[src/rtl/adder_rr_arbiter.sv]
// rtl/adder_rr_arbiter.sv - round-robin arbiter sharing one 8-bit adder among N_REQ requesters
//
// Purpose:
//   Several client blocks share one 8-bit adder. Each client offers an operand
//   pair on a valid/ready handshake. A round-robin arbiter accepts at most one
//   request per cycle. The 9-bit result goes into a single response register,
//   tagged with the ID of the requester that produced it.
//
// Ports:
//   clk        - clock; all state updates on the rising edge
//   rst        - synchronous, active-high reset
//   req_valid  - [N_REQ]   requester i presents an operand pair
//   req_ready  - [N_REQ]   requester i is accepted this cycle (one-hot or zero)
//   req_a      - [8*N_REQ] operand A, requester i on bits [8i+7:8i]
//   req_b      - [8*N_REQ] operand B, same packing as req_a
//   req_cin    - [N_REQ]   carry-in per requester
//   rsp_valid  - response register holds a result
//   rsp_ready  - consumer accepts the response
//   rsp_id     - [ID_W] requester that produced the result
//   rsp_sum    - [8]    a + b + cin modulo 256
//   rsp_cout   - carry-out of the 9-bit sum

module adder_rr_arbiter #(
    parameter int N_REQ = 4,
    parameter int ID_W  = 2
) (
    input  logic                 clk,
    input  logic                 rst,
    input  logic [N_REQ-1:0]     req_valid,
    output logic [N_REQ-1:0]     req_ready,
    input  logic [8*N_REQ-1:0]   req_a,
    input  logic [8*N_REQ-1:0]   req_b,
    input  logic [N_REQ-1:0]     req_cin,
    output logic                 rsp_valid,
    input  logic                 rsp_ready,
    output logic [ID_W-1:0]      rsp_id,
    output logic [7:0]           rsp_sum,
    output logic                 rsp_cout
);

    typedef enum logic {
        EMPTY = 1'b0,
        FULL  = 1'b1
    } state_t;

    state_t          state_q, state_d;
    logic [ID_W-1:0] last_grant_q, last_grant_d;
    logic [ID_W-1:0] rsp_id_q, rsp_id_d;
    logic [7:0]      rsp_sum_q, rsp_sum_d;
    logic            rsp_cout_q, rsp_cout_d;

    logic            can_accept;
    logic            found;
    logic [ID_W-1:0] winner;
    logic [7:0]      a_sel, b_sel;
    logic            cin_sel;
    logic [8:0]      sum9;
    logic            accept;
    logic [N_REQ-1:0] req_ready_c;

    // The response slot can take a new result when it is empty, or when the
    // current result leaves in this same cycle.
    assign can_accept = (state_q == EMPTY) | (rsp_ready & (state_q == FULL));

    // Round-robin search: scan from last_grant+1 upward with wrap-around and
    // keep the first valid requester found. Stepping k from 1 to N_REQ puts
    // last_grant itself at the lowest priority.
    always_comb begin
        int idx;
        found  = 1'b0;
        winner = '0;
        idx    = 0;
        for (int k = 1; k <= N_REQ; k++) begin
            idx = int'(last_grant_q) + k;
            if (idx >= N_REQ) begin
                idx = idx - N_REQ;
            end
            if (!found && req_valid[idx]) begin
                found  = 1'b1;
                winner = ID_W'(idx);
            end
        end
    end

    // Operand mux feeding the single shared adder.
    always_comb begin
        a_sel   = '0;
        b_sel   = '0;
        cin_sel = 1'b0;
        for (int i = 0; i < N_REQ; i++) begin
            if (winner == ID_W'(i)) begin
                a_sel   = req_a[8*i +: 8];
                b_sel   = req_b[8*i +: 8];
                cin_sel = req_cin[i];
            end
        end
    end

    assign sum9   = {1'b0, a_sel} + {1'b0, b_sel} + {8'b0, cin_sel};
    assign accept = can_accept & found;

    always_comb begin
        req_ready_c = '0;
        for (int i = 0; i < N_REQ; i++) begin
            req_ready_c[i] = accept & (winner == ID_W'(i));
        end
    end

    assign req_ready = req_ready_c;

    always_comb begin
        state_d      = state_q;
        last_grant_d = last_grant_q;
        rsp_id_d     = rsp_id_q;
        rsp_sum_d    = rsp_sum_q;
        rsp_cout_d   = rsp_cout_q;
        if (accept) begin
            state_d      = FULL;
            last_grant_d = winner;
            rsp_id_d     = winner;
            rsp_sum_d    = sum9[7:0];
            rsp_cout_d   = sum9[8];
        end else if ((state_q == FULL) && rsp_ready) begin
            // Result leaves with nothing to replace it. Data fields keep their
            // old values; they are ignored while rsp_valid is low.
            state_d = EMPTY;
        end
    end

    always_ff @(posedge clk) begin
        if (rst) begin
            state_q      <= EMPTY;
            last_grant_q <= ID_W'(N_REQ - 1);
            rsp_id_q     <= '0;
            rsp_sum_q    <= '0;
            rsp_cout_q   <= 1'b0;
        end else begin
            state_q      <= state_d;
            last_grant_q <= last_grant_d;
            rsp_id_q     <= rsp_id_d;
            rsp_sum_q    <= rsp_sum_d;
            rsp_cout_q   <= rsp_cout_d;
        end
    end

    assign rsp_valid = (state_q == FULL);
    assign rsp_id    = rsp_id_q;
    assign rsp_sum   = rsp_sum_q;
    assign rsp_cout  = rsp_cout_q;

endmodule

[config.mk]
export PLATFORM = asap7
export DESIGN_NAME = adder_rr_arbiter
export DESIGN_NICKNAME = d
export VERILOG_FILES = /design/src/rtl/adder_rr_arbiter.sv
export SDC_FILE = /design/constraint.sdc
export NUM_CORES = 1
export LEC_CHECK = 0
export BUFFER_PORTS_ARGS = -buffer_cell BUFx2_ASAP7_75t_R
export CORE_ASPECT_RATIO = 0.5
export CORE_MARGIN = 1.2
export CORE_UTILIZATION = 50
export CORNER = BC
export DETAILED_ROUTE_END_ITERATION = 16
export PLACE_DENSITY = 0.8
export SLEW_MARGIN = 20
export SYNTH_ARGS = -nofsm -noshare
export SYNTH_HDL_FRONTEND = slang
export SYNTH_SLANG_ARGS = --single-unit
[constraint.sdc]
# times in ps, capacitances in fF
create_clock -name clk -period 730 [get_ports clk]
set_clock_uncertainty 5 [all_clocks]
set_input_delay 0 -clock clk [delete_from_list [all_inputs] [get_ports clk]]
set_output_delay 0 -clock clk [all_outputs]
set_load 2 [all_outputs]
==> results of run 1 <==
[per-layer routing]
layer  wire [um]  up-vias
M1             -     1078
M7             0        -
M2           307     1426
M6             0        0
M4            73       51
M5            39        0
M3           329      199
[area by class of cell]
cell class / instances / area share
inverter: 24 / 0.0281
multi-input combinational: 192 / 0.623
sequential: 14 / 0.109
clock buffer: 4 / 0.0113
tap: 38 / 0.0297
timing repair buffer: 101 / 0.198
[sequential cells by signal, summed over array words and instances, names as in the netlist]
register and flops:
rsp_id 2, rsp_sum 8, last_grant_q 2, rsp_valid 1
rsp_cout 1
[power breakdown]
group	internal (mW)	switching, mW	total (mW)
registers	0.0409	0.00468	0.0455
logic	0.0879	0.0801	0.168
clock network	0.0131	0.0102	0.0233
total	0.142	0.0950	0.237
[stage by stage]
step / util / worst slack [ps] / total power [mW] / instances / cell area, um2
floorplan: - / 312 / 0.188 / 249 / 30.1
global placement: 0.647 / 230 / 0.210 / 360 / 36.2
detailed placement: 0.647 / 215 / 0.213 / 360 / 36.2
CTS: 0.667 / 218 / 0.237 / 373 / 37.3
global route: 0.667 / 190 / 0.246 / 373 / 37.3
finish: 0.667 / 207 / 0.237 / 373 / 37.3
[cell usage after synthesis (all sizes together) (8+ instances only)]
cell type   n
OA211      31
INV        24
AO21       21
BUF        19
NAND2      17
AND2       15
AO211      15
DFFHQN     14
OA21       14
AOI211     11
OAI21       9
OR2         8
OR3         8
[worst min-delay path: cells and delay by family]
family | cells | cell delay, ps
AND/OR/NAND/NOR | 1 | 7
buffers and inverters | 3 | 36
AO/OA/AOI/OAI | 1 | 16
[repair_timing]
action                                 CTS  global route
setup buffers                            0             0
resized for setup                        0             0
hold buffers                             9             0
endpoints found under the hold margin    6             0
[worst max-delay path by stage]
stage | cells past startpoint | slack [ps] | end
2_1_floorplan | 18 | 312 | rsp_sum[5]$_SDFFE_PP0P_
3_3_place_gp | 14 | 230 | rsp_sum[5]$_SDFFE_PP0P_
3_5_place_dp | 14 | 215 | rsp_sum[5]$_SDFFE_PP0P_
4_1_cts | 14 | 218 | rsp_sum[7]$_SDFFE_PP0P_
5_1_grt | 14 | 190 | rsp_sum[7]$_SDFFE_PP0P_
6_report | 14 | 207 | rsp_sum[7]$_SDFFE_PP0P_
[layout by cell type (no fill, tap or decap)]
master,n
NAND2x1,17
OA211x2,31
BUFx2,99
AO21x1,21
AOI211x1,11
AO211x2,15
NOR2x1,7
XNOR2x2,6
AOI21x1,2
AND4x2,1
INVx1,24
AOI22x1,2
MAJx2,4
AO221x1,2
OA21x2,14
AO22x1,1
BUFx4f,1
XNOR2x1,1
NAND3x1,1
OR3x1,7
BUFx4,3
BUFx3,2
AND4x1,2
DFFHQNx1,14
OR3x2,1
AOI221x1,2
AND2x2,14
OR4x1,2
FAx1,2
OA31x2,1
XOR2x2,1
OAI21x1,9
AND3x1,6
AND2x4,1
OR2x2,8
[cell families after synthesis]
kind of cell,after synthesis,share of synthesized area
adder cells (fa/ha/maj),6,0.0310
XOR/XNOR,8,0.0431
flip-flops,14,0.136
buffers and inverters,43,0.0924
AND/OR/NAND/NOR,67,0.202
AO/OA/AOI/OAI,111,0.496
==> results.md, run 1 <==
- CP Launch Point: last_grant_q[0]$_SDFFE_PP1P_
- 1st-pass router iterations: 4
- Number of H-tree levels: 1
- Die H: 7.89 um
- Synth async-reset ratio: 0
- Maxcap violations: 0
- Most area-hungry cell type in the Yosys netlist: DFFHQNx1
- Share of cells above drive strength 1: 0.603
- Main flop type after synthesis: DFFHQNx1
- F_max: 1.91 GHz
- Remaining DRCs: 0
- Ranking of synthesized cells by area: DFFHQNx1 (14%), OA211x2 (12%), AO211x2 (12%), AOI211x1 (6.4%), AO21x1 (6.1%)
- Worst-Margin Slew: 165 ps
- Grt ovf: 0
- R2r endpoint: rsp_sum[7]$_SDFFE_PP0P_
- Min Hold Slack: 5.18 ps
- CTS Sinks: 14
- Post-synth cell types: 34
- Initial cell density of the core: 0.538
- PD cells: between 6000 and 7000 nW/um2
- Seq/Total Area, Yosys: 0.136
- Rows: 19
- Drt initial violations: between 80 and 90
- Ant. Diodes: 0
- Req. time, crit path: around 750 ps
- RR Startpoint: last_grant_q[0]$_SDFFE_PP1P_
- Max-slew headroom: 0.483
- CP bufs+invs: 0
- Mapped cell area: 30.1 um2
- Clock slew at reported path FFs: 14 ps
- Finish-stage setup viols: 0
- Routing usage on M4: 0.0214
- Final Hold Viols: 0
- Outcome: finished clean
- DIE AREA: 106 um2
- DR WL/cell: 2.01 um
- CTS tree: built
- Synth warn: 1
- First-pass GRT wire length: 1180 um
- Worst-Skew Late Latency: 37 ps
- M2 usage: 0.205
- Slew Limit Fails: 0
- Hold_sp: rsp_ready
- Area of the multi-input gates: 23.3 um2
- Vias in the first global route: 2,586
- Worst reg-to-reg path cell count: 14
- Syn Inst Count: 249
- GRT busiest layer: M2
- Slowest cell on crit path: OAI21x1
- Register bit total from synthesis: 14
- Tot GR Track Use: 0.0845
- Max clock buf depth: 2
- IO Count: 91
- WHS Path Cells: 5
- CP Class: reg -> reg
- Vias per cell: 7.38
- Crit share post-route: 0.716
- CP peak stage delay: 100 ps
- Fillers: roughly 320
- GR Layer Usage M3: 0.160
- R2R setup slack: 207 ps
- Final TNS setup: 0 ps
- Crit path max-delay family: compound AO/OA/AOI/OAI gates
- Unrepaired setup endpoints after global routing: false
- Area grow syn2layout: 23.9%
- CTS root buf: BUFx4
- Crit path arrival time: 546 ps
- Setup crit start kind: flip-flop
- Final wirelength: about 750 um
- Nets: between 400 and 500
- Placer Congestion: 0.568
- Largest net degree at the start of global routing: 29
- Syn avg cell area: between 0.1 and 0.15 um2
- CP endpoint kind: flip-flop
- Core area: 56.0 um2
- Hold Path Sink: rsp_valid$_SDFFE_PP0P_
- Buffers on Ports: 90
- Dpl hpwl: 599 um
- Worst vdd ir: 2390 uV
- CTS Buf Count: 3
- Worst Hold Class: in -> reg
- Crit-path cells: AOI221x1, OAI21x1, OR2x2, OAI21x1, AO21x1, FAx1, OR2x2, AOI211x1, OR4x1, OA31x2, MAJx2, AO221x1, AND4x1, AOI211x1
- Routed Antenna Nets: 0
- Die X: about 13 um
- Leak: between 20 and 25 nW
- Reg area: 4.08 um2
- Minimum clock period: 523 ps
- Crit path max fanout: 28
- Top-area cell type share of the netlist area: 0.136
- Total vias in the final route: 2,754
- Syn Nets: about 330
(Power assumes the default switching activity.)
==> inputs of run 2 (changes only) <==
--- a/config.mk
+++ b/config.mk
@@ -5,13 +5,14 @@
 export SDC_FILE = /design/constraint.sdc
 export NUM_CORES = 1
 export LEC_CHECK = 0
+export ABC_AREA = 1
 export BUFFER_PORTS_ARGS = -buffer_cell BUFx2_ASAP7_75t_R
 export CORE_ASPECT_RATIO = 0.5
 export CORE_MARGIN = 1.2
 export CORE_UTILIZATION = 50
 export CORNER = BC
 export DETAILED_ROUTE_END_ITERATION = 16
-export PLACE_DENSITY = 0.8
+export PLACE_DENSITY = 0.78
 export SLEW_MARGIN = 20
 export SYNTH_ARGS = -nofsm -noshare
 export SYNTH_HDL_FRONTEND = slang
==> constraint.sdc (replaced) <==
# times in ps, capacitances in fF
create_clock -name clk -period 540 [get_ports clk]
set_clock_uncertainty 5 [all_clocks]
set_input_delay 0 -clock clk [delete_from_list [all_inputs] [get_ports clk]]
set_output_delay 0 -clock clk [all_outputs]
set_load 2 [all_outputs]
==> results.md, run 2 <==
- Initial cell density of the core: 0.537 (-0.000817)
- Commonest non-fill, non-tap cell in the layout: BUFx2
- Syn Inst Count: 329 (+32%)
- Worst Hold Class: in -> reg
- Top-area cell type share of the netlist area: 0.172 (+0.0361)
- Ant. Diodes: 0 (unchanged)
- Main flop type after synthesis: DFFHQNx1
- Drt initial violations: 48 (-46%)
- Crit share post-route: 0.792 (+0.0764)
- Clock slew at reported path FFs: 13 ps (about the same)
- Number of H-tree levels: 1 (unchanged)
- Max-slew headroom: 0.668 (+0.185)
- Worst-Margin Slew: 106 ps (-59.3 ps)
- Commonest cells post-synth: NAND2x1 (72), INVx1 (47), NOR2x1 (38)
- Final TNS setup: 0 ps (unchanged)
- Remaining DRCs: 0 (unchanged)
- DR WL/cell: 1.70 um (-16%)
- Share of cells above drive strength 1: 0.339 (-0.264)
- Crit path max fanout: 18 (-36%)
- Slew Limit Fails: 0 (unchanged)
- CTS root buf: BUFx4
- First-pass GRT wire length: 1270 um (+7.4%)
- Syn Nets: 406 (+25%)
- Setup crit start kind: flip-flop
- 1st-pass router iterations: 4 (unchanged)
- CP Class: reg -> reg
- Vias per cell: 6.48 (-12%)
- Routed Antenna Nets: 0 (unchanged)
- Core area: 68.3 um2 (+22%)
- Post-synth cell types: 30 (-12%)
- Vias in the first global route: 3,045 (+18%)
- Register bit total from synthesis: 14 (unchanged)
- Most area-hungry cell type in the Yosys netlist: NAND2x1
- Ranking of synthesized cells by area: NAND2x1 (17%), NAND3x1 (14%), DFFHQNx1 (11%), NOR2x1 (9.1%), AOI21x1 (6.4%)
- Area grow syn2layout: 19.7%
- Syn avg cell area: 0.112 um2 (-7.8%)
- Gates resized, CTS repair: 0 (unchanged)
- Finish-stage setup viols: 0 (unchanged)
- CP endpoint kind: flip-flop
- Most common cell in the synthesized netlist: NAND2x1
- CTS Buf Count: 3 (unchanged)
- Final wirelength: 782 um (+4.3%)
- Placer Congestion: 0.557 (-2.0%)
- Grt ovf: 0 (unchanged)
- Nets: 498 (+21%)
- Commonest cells after routing, fill and taps aside: BUFx2 (96), NAND2x1 (72), INVx1 (47), NOR2x1 (38), NAND3x1 (32)
- Crit path arrival time: 450 ps (-96 ps)
- Minimum clock period: 428 ps (-94.8 ps)
- DIE AREA: 123 um2 (+16%)
- Synth warn: 1 (unchanged)
- Maxcap violations: 0 (unchanged)
- Hold-fix buffers, CTS: 6 (-3)
- Post-CTS Setup Bufs: 0 (unchanged)
- Rows: 21 (+2)
- Req. time, crit path: 562 ps (-192 ps)
- Die X: 14.5 um (+8.5%)
- Die H: 8.46 um (+7.2%)
- Synth async-reset ratio: 0 (unchanged)
- F_max: 2.34 GHz (+22%)
- Worst-Skew Late Latency: 36 ps (about the same)
- Final Hold Viols: 0 (unchanged)
- Total vias in the final route: 2,987 (+8.5%)
- Buffers on Ports: 90 (unchanged)
- CTS tree: built
- Outcome: finished clean
- Max clock buf depth: 2 (unchanged)
- IO Count: 91 (unchanged)
- Seq/Total Area, Yosys: 0.111 (-0.0243)
- Largest net degree at the start of global routing: 26 (-10%)
- Mapped cell area: 36.7 um2 (+22%)
- Dpl hpwl: 686 um (+15%)
- Tot GR Track Use: 0.0777 (-0.00680)
- Unrepaired setup endpoints after global routing: false
- Max reg flops: 8 (unchanged)
- CTS Sinks: 14 (unchanged)
-- run 2: final cells by class --
cell class / instances / area, um2
Timing Repair Buffer: 100 / 7.35
Sequential cell: 14 / 4.08
Tap cell: 42 / 1.22
Fill cell: 394 / 24.4
Inverter: 49 / 2.22
Multi-Input combinational cell: 253 / 28.7
Clock buffer: 3 / 0.306
-- run 2: metrics by stage --
stage               std cells  setup WS, ps  hold slack [ps]  cell area [um2]   util
floorplan                 329           147           -0.166             36.7      -
global placement          452           123             20.2             43.2  0.632
detailed placement        452           115             21.2             43.2  0.632
CTS                       461           117             4.88             43.9  0.643
global route              461          97.4             5.82             43.9  0.643
finish                    461           112             4.94             43.9  0.643
-- run 2: final timing paths --
| check | from | to | slack [ps] | depth (start not counted) |
|---|---|---|---|---|
| setup / recovery | last_grant_q[0]$_SDFFE_PP1P_ | rsp_sum[6]$_SDFFE_PP0P_ | 112 | 19 |
| hold / removal | req_b[31] | rsp_cout$_SDFFE_PP0P_ | 5 | 5 |
| setup reg to reg | last_grant_q[0]$_SDFFE_PP1P_ | rsp_sum[6]$_SDFFE_PP0P_ | 112 | 19 |
| hold reg to reg | rsp_sum[1]$_SDFFE_PP0P_ | rsp_sum[1]$_SDFFE_PP0P_ | 41 | 2 |
-- run 2: kinds of logic after synthesis --
kind of cell,count (synthesis),synth area share
simple gates,172,0.506
compound gates,68,0.218
buf+inv,62,0.106
flops,14,0.111
xor+xnor,10,0.0445
fa+ha+maj,3,0.0147
-- run 2: critical path, stage by stage, from the launching register on --
cell and delay, ps:
DFFHQNx1 36, BUFx3 31, INVx5 17, NAND2x1 15
NAND2x1 15, NAND2x1 18, NOR2x1 14, NAND2x1 11
NAND2x1 10, NOR2x2 40, NOR2x2 28, AOI221x1 23
FAx1 36, FAx1 34, AOI21x1 16, OAI21x1 15
OAI21x1 16, INVx2 8, NAND2x1 7, AOI21x1 9
-- run 2: routing by layer --
layer	global-route usage	up-vias	routed length, um
M5	0.0357	0	72
M1	-	1229	-
M6	0	0	0
M2	0.157	1508	281
M7	0	-	0
M4	0.0287	66	74
M3	0.159	184	354
Power of run 2 is left out: the tool's default activity adds up to more than one toggle a clock period on the data nets, which glitch-free logic cannot reach.
==> inputs of run 3 (changes only) <==
--- a/config.mk
+++ b/config.mk
@@ -9,7 +9,7 @@
 export BUFFER_PORTS_ARGS = -buffer_cell BUFx2_ASAP7_75t_R
 export CORE_ASPECT_RATIO = 0.5
 export CORE_MARGIN = 1.2
-export CORE_UTILIZATION = 50
+export CORE_UTILIZATION = 48
 export CORNER = BC
 export DETAILED_ROUTE_END_ITERATION = 16
 export PLACE_DENSITY = 0.78
==> constraint.sdc (replaced) <==
# times in ps, capacitances in fF
create_clock -name clk -period 360 [get_ports clk]
set_clock_uncertainty 5 [all_clocks]
set_input_delay 0 -clock clk [delete_from_list [all_inputs] [get_ports clk]]
set_output_delay 0 -clock clk [all_outputs]
set_load 2 [all_outputs]
==> results.md, run 3 (synthesis results as in run 2) <==
- Clock slew at reported path FFs: 14 ps (about the same)
- Crit path arrival time: 384 ps (-66 ps)
- Finish-stage setup viols: 4 (+4)
- Number of H-tree levels: 1 (unchanged)
- Core area: 73.1 um2 (+7.1%)
- Commonest cells after routing, fill and taps aside: BUFx2 (96), NAND2x1 (62), BUFx3 (48), INVx1 (44), NOR2x1 (34)
- Minimum clock period: 363 ps (-64.8 ps)
- DR WL/cell: 1.53 um (-10%)
- Buffers on Ports: 90 (unchanged)
- Failing checks: negative setup slack
- Rows: 22 (+4.8%)
- CP Class: reg -> reg
- Ant. Diodes: 0 (unchanged)
- Commonest non-fill, non-tap cell in the layout: BUFx2
- Initial cell density of the core: 0.502 (-0.0357)
- 1st-pass router iterations: 3 (-1)
- Unrepaired setup endpoints after global routing: true
- Outcome: finished, violations left
- M3 WL post-DR: 366 um (+3.4%)
- Final Hold Viols: 0 (unchanged)
- Wl on M2: 276 um (-1.8%)
- Finished Layout Cells: 518 (+12%)
- Grt ovf: 0 (unchanged)
- M4 wire len: 82 um (+11%)
- CP endpoint kind: flip-flop
- Vias in the first global route: 3,165 (+3.9%)
- Dpl hpwl: 679 um (-0.98%)
- Worst Hold Class: in -> reg
- Setup crit start kind: flip-flop
- Share of cells above drive strength 1: 0.456 (+0.117)
- CTS Buf Count: 3 (unchanged)
- DIE AREA: 127 um2 (+3.2%)
- Remaining DRCs: 0 (unchanged)
- Placer Congestion: 0.547 (-1.7%)
- Largest net degree at the start of global routing: 22 (-15%)
- Area of the multi-input gates: 29.6 um2 (+2.9%)
- CTS root buf: BUFx4
- CP peak stage delay: 42 ps (about the same)
- Dpl cells: 503 (+11%)
- Reg area: 4.08 um2 (unchanged)
- IO Count: 91 (unchanged)
- Max clock buf depth: 2 (unchanged)
- Worst-Margin Slew: 71.4 ps (-34.7 ps)
- Crit path max-delay family: compound AO/OA/AOI/OAI gates
- F_max: 2.75 GHz (+18%)
- CP dominant cell by count: AOI21x1
- Crit-path cells: BUFx6f, INVx6, NAND2x2, NAND2x2, NOR2x2, AOI21x1, NOR2x1, AOI21x1, NOR2x2, AO22x2, AOI221x1, FAx1, BUFx3, NOR3x1, NOR2x1, AOI21x1, OAI21x1, XNOR2x1, AOI21x1
- Nets: 552 (+11%)
- CP bufs+invs: 3 (unchanged)
- Crit share post-route: 1.01 (+0.216)
- Req. time, crit path: 381 ps (-181 ps)
- Area grow syn2layout: 36.8%
- Tot GR Track Use: 0.0765 (-0.00124)
- First-pass GRT wire length: 1320 um (+3.6%)
- Total vias in the final route: 3,163 (+5.9%)
- Die H: 8.58 um (+1.5%)
- Final wirelength: 791 um (+1.2%)
- Fillers: 388 (-1.5%)
- Maxcap violations: 0 (unchanged)
- CTS tree: built
- Worst-Skew Late Latency: 36 ps (about the same)
- Vias per cell: 6.11 (-5.8%)
- Routed Antenna Nets: 0 (unchanged)
- Die X: 14.8 um (+1.7%)
- Max reg flops: 8 (unchanged)
- Slowest cell on crit path: DFFHQNx1
- Crit path max fanout: 7 (-11)
- Max-slew headroom: 0.777 (+0.108)
- Drt initial violations: 21 (-56%)
- CTS Sinks: 14 (unchanged)
- Final setup margin: -3.06 ps (-115 ps)
- Slew Limit Fails: 0 (unchanged)
## run 3: worst reg2reg max path: stages, from the launching register on
cell      delay [ps]
DFFHQNx1          42
BUFx6f            22
INVx6             13
NAND2x2            9
NAND2x2           15
NOR2x2            14
AOI21x1           12
NOR2x1            10
AOI21x1           28
NOR2x2            19
AO22x2            22
AOI221x1          16
FAx1              27
BUFx3             22
NOR3x1             9
NOR2x1            12
AOI21x1           18
OAI21x1           11
XNOR2x1           18
AOI21x1            9
## run 3: final cells by class
class | instances | area share
Multi-Input combinational cell | 253 | 0.589
Timing Repair Buffer | 153 | 0.249
Sequential cell | 14 | 0.0813
Inverter | 49 | 0.0453
Tap cell | 44 | 0.0256
Clock buffer | 4 | 0.00842
Timing Repair inverter | 1 | 0.00174
## run 3: repair_timing
action | CTS | global route
setup buffers | 3 | 1
hold endpoints to repair | 10 | 0
setup endpoints to repair | 6 | 6
gates resized for setup | 15 | 6
pin swaps | 26 | 8
cloned | 2 | 0
hold buffers | 5 | 0
## run 3: worst paths after layout
kind / from / end / slack, ps / depth (start not counted)
setup reg to reg: last_grant_q[0]$_SDFFE_PP1P_ / rsp_sum[5]$_SDFFE_PP0P_ / -3 / 19
setup / recovery: last_grant_q[0]$_SDFFE_PP1P_ / rsp_sum[5]$_SDFFE_PP0P_ / -3 / 19
hold / removal: req_b[31] / rsp_sum[7]$_SDFFE_PP0P_ / 6 / 5
hold reg to reg: rsp_sum[1]$_SDFFE_PP0P_ / rsp_sum[1]$_SDFFE_PP0P_ / 41 / 2
## run 3: per-layer routing
metal / up-vias / track usage
M6: 0 / 0
M3: 173 / 0.152
M2: 1569 / 0.158
M5: 4 / 0.0352
M4: 79 / 0.0260
M7: - / 0
M1: 1338 / -
## run 3: metrics by stage
step / setup TNS (ps) / util / hold WS, ps / setup WS (ps) / area, um2
3_5_place_dp: -47.3 / 0.656 / 21.8 / -12.0 / 48.0
4_1_cts: -2.86 / 0.682 / 5.86 / -1.68 / 49.9
5_1_grt: -77.0 / 0.687 / 7.27 / -15.3 / 50.2
2_1_floorplan: -146 / - / -0.166 / -28.6 / 36.8
6_report: -6.23 / 0.687 / 5.53 / -3.06 / 50.2
3_3_place_gp: -19.2 / 0.656 / 22.3 / -7.10 / 48.0
Power of run 3 is left out for the same reason.
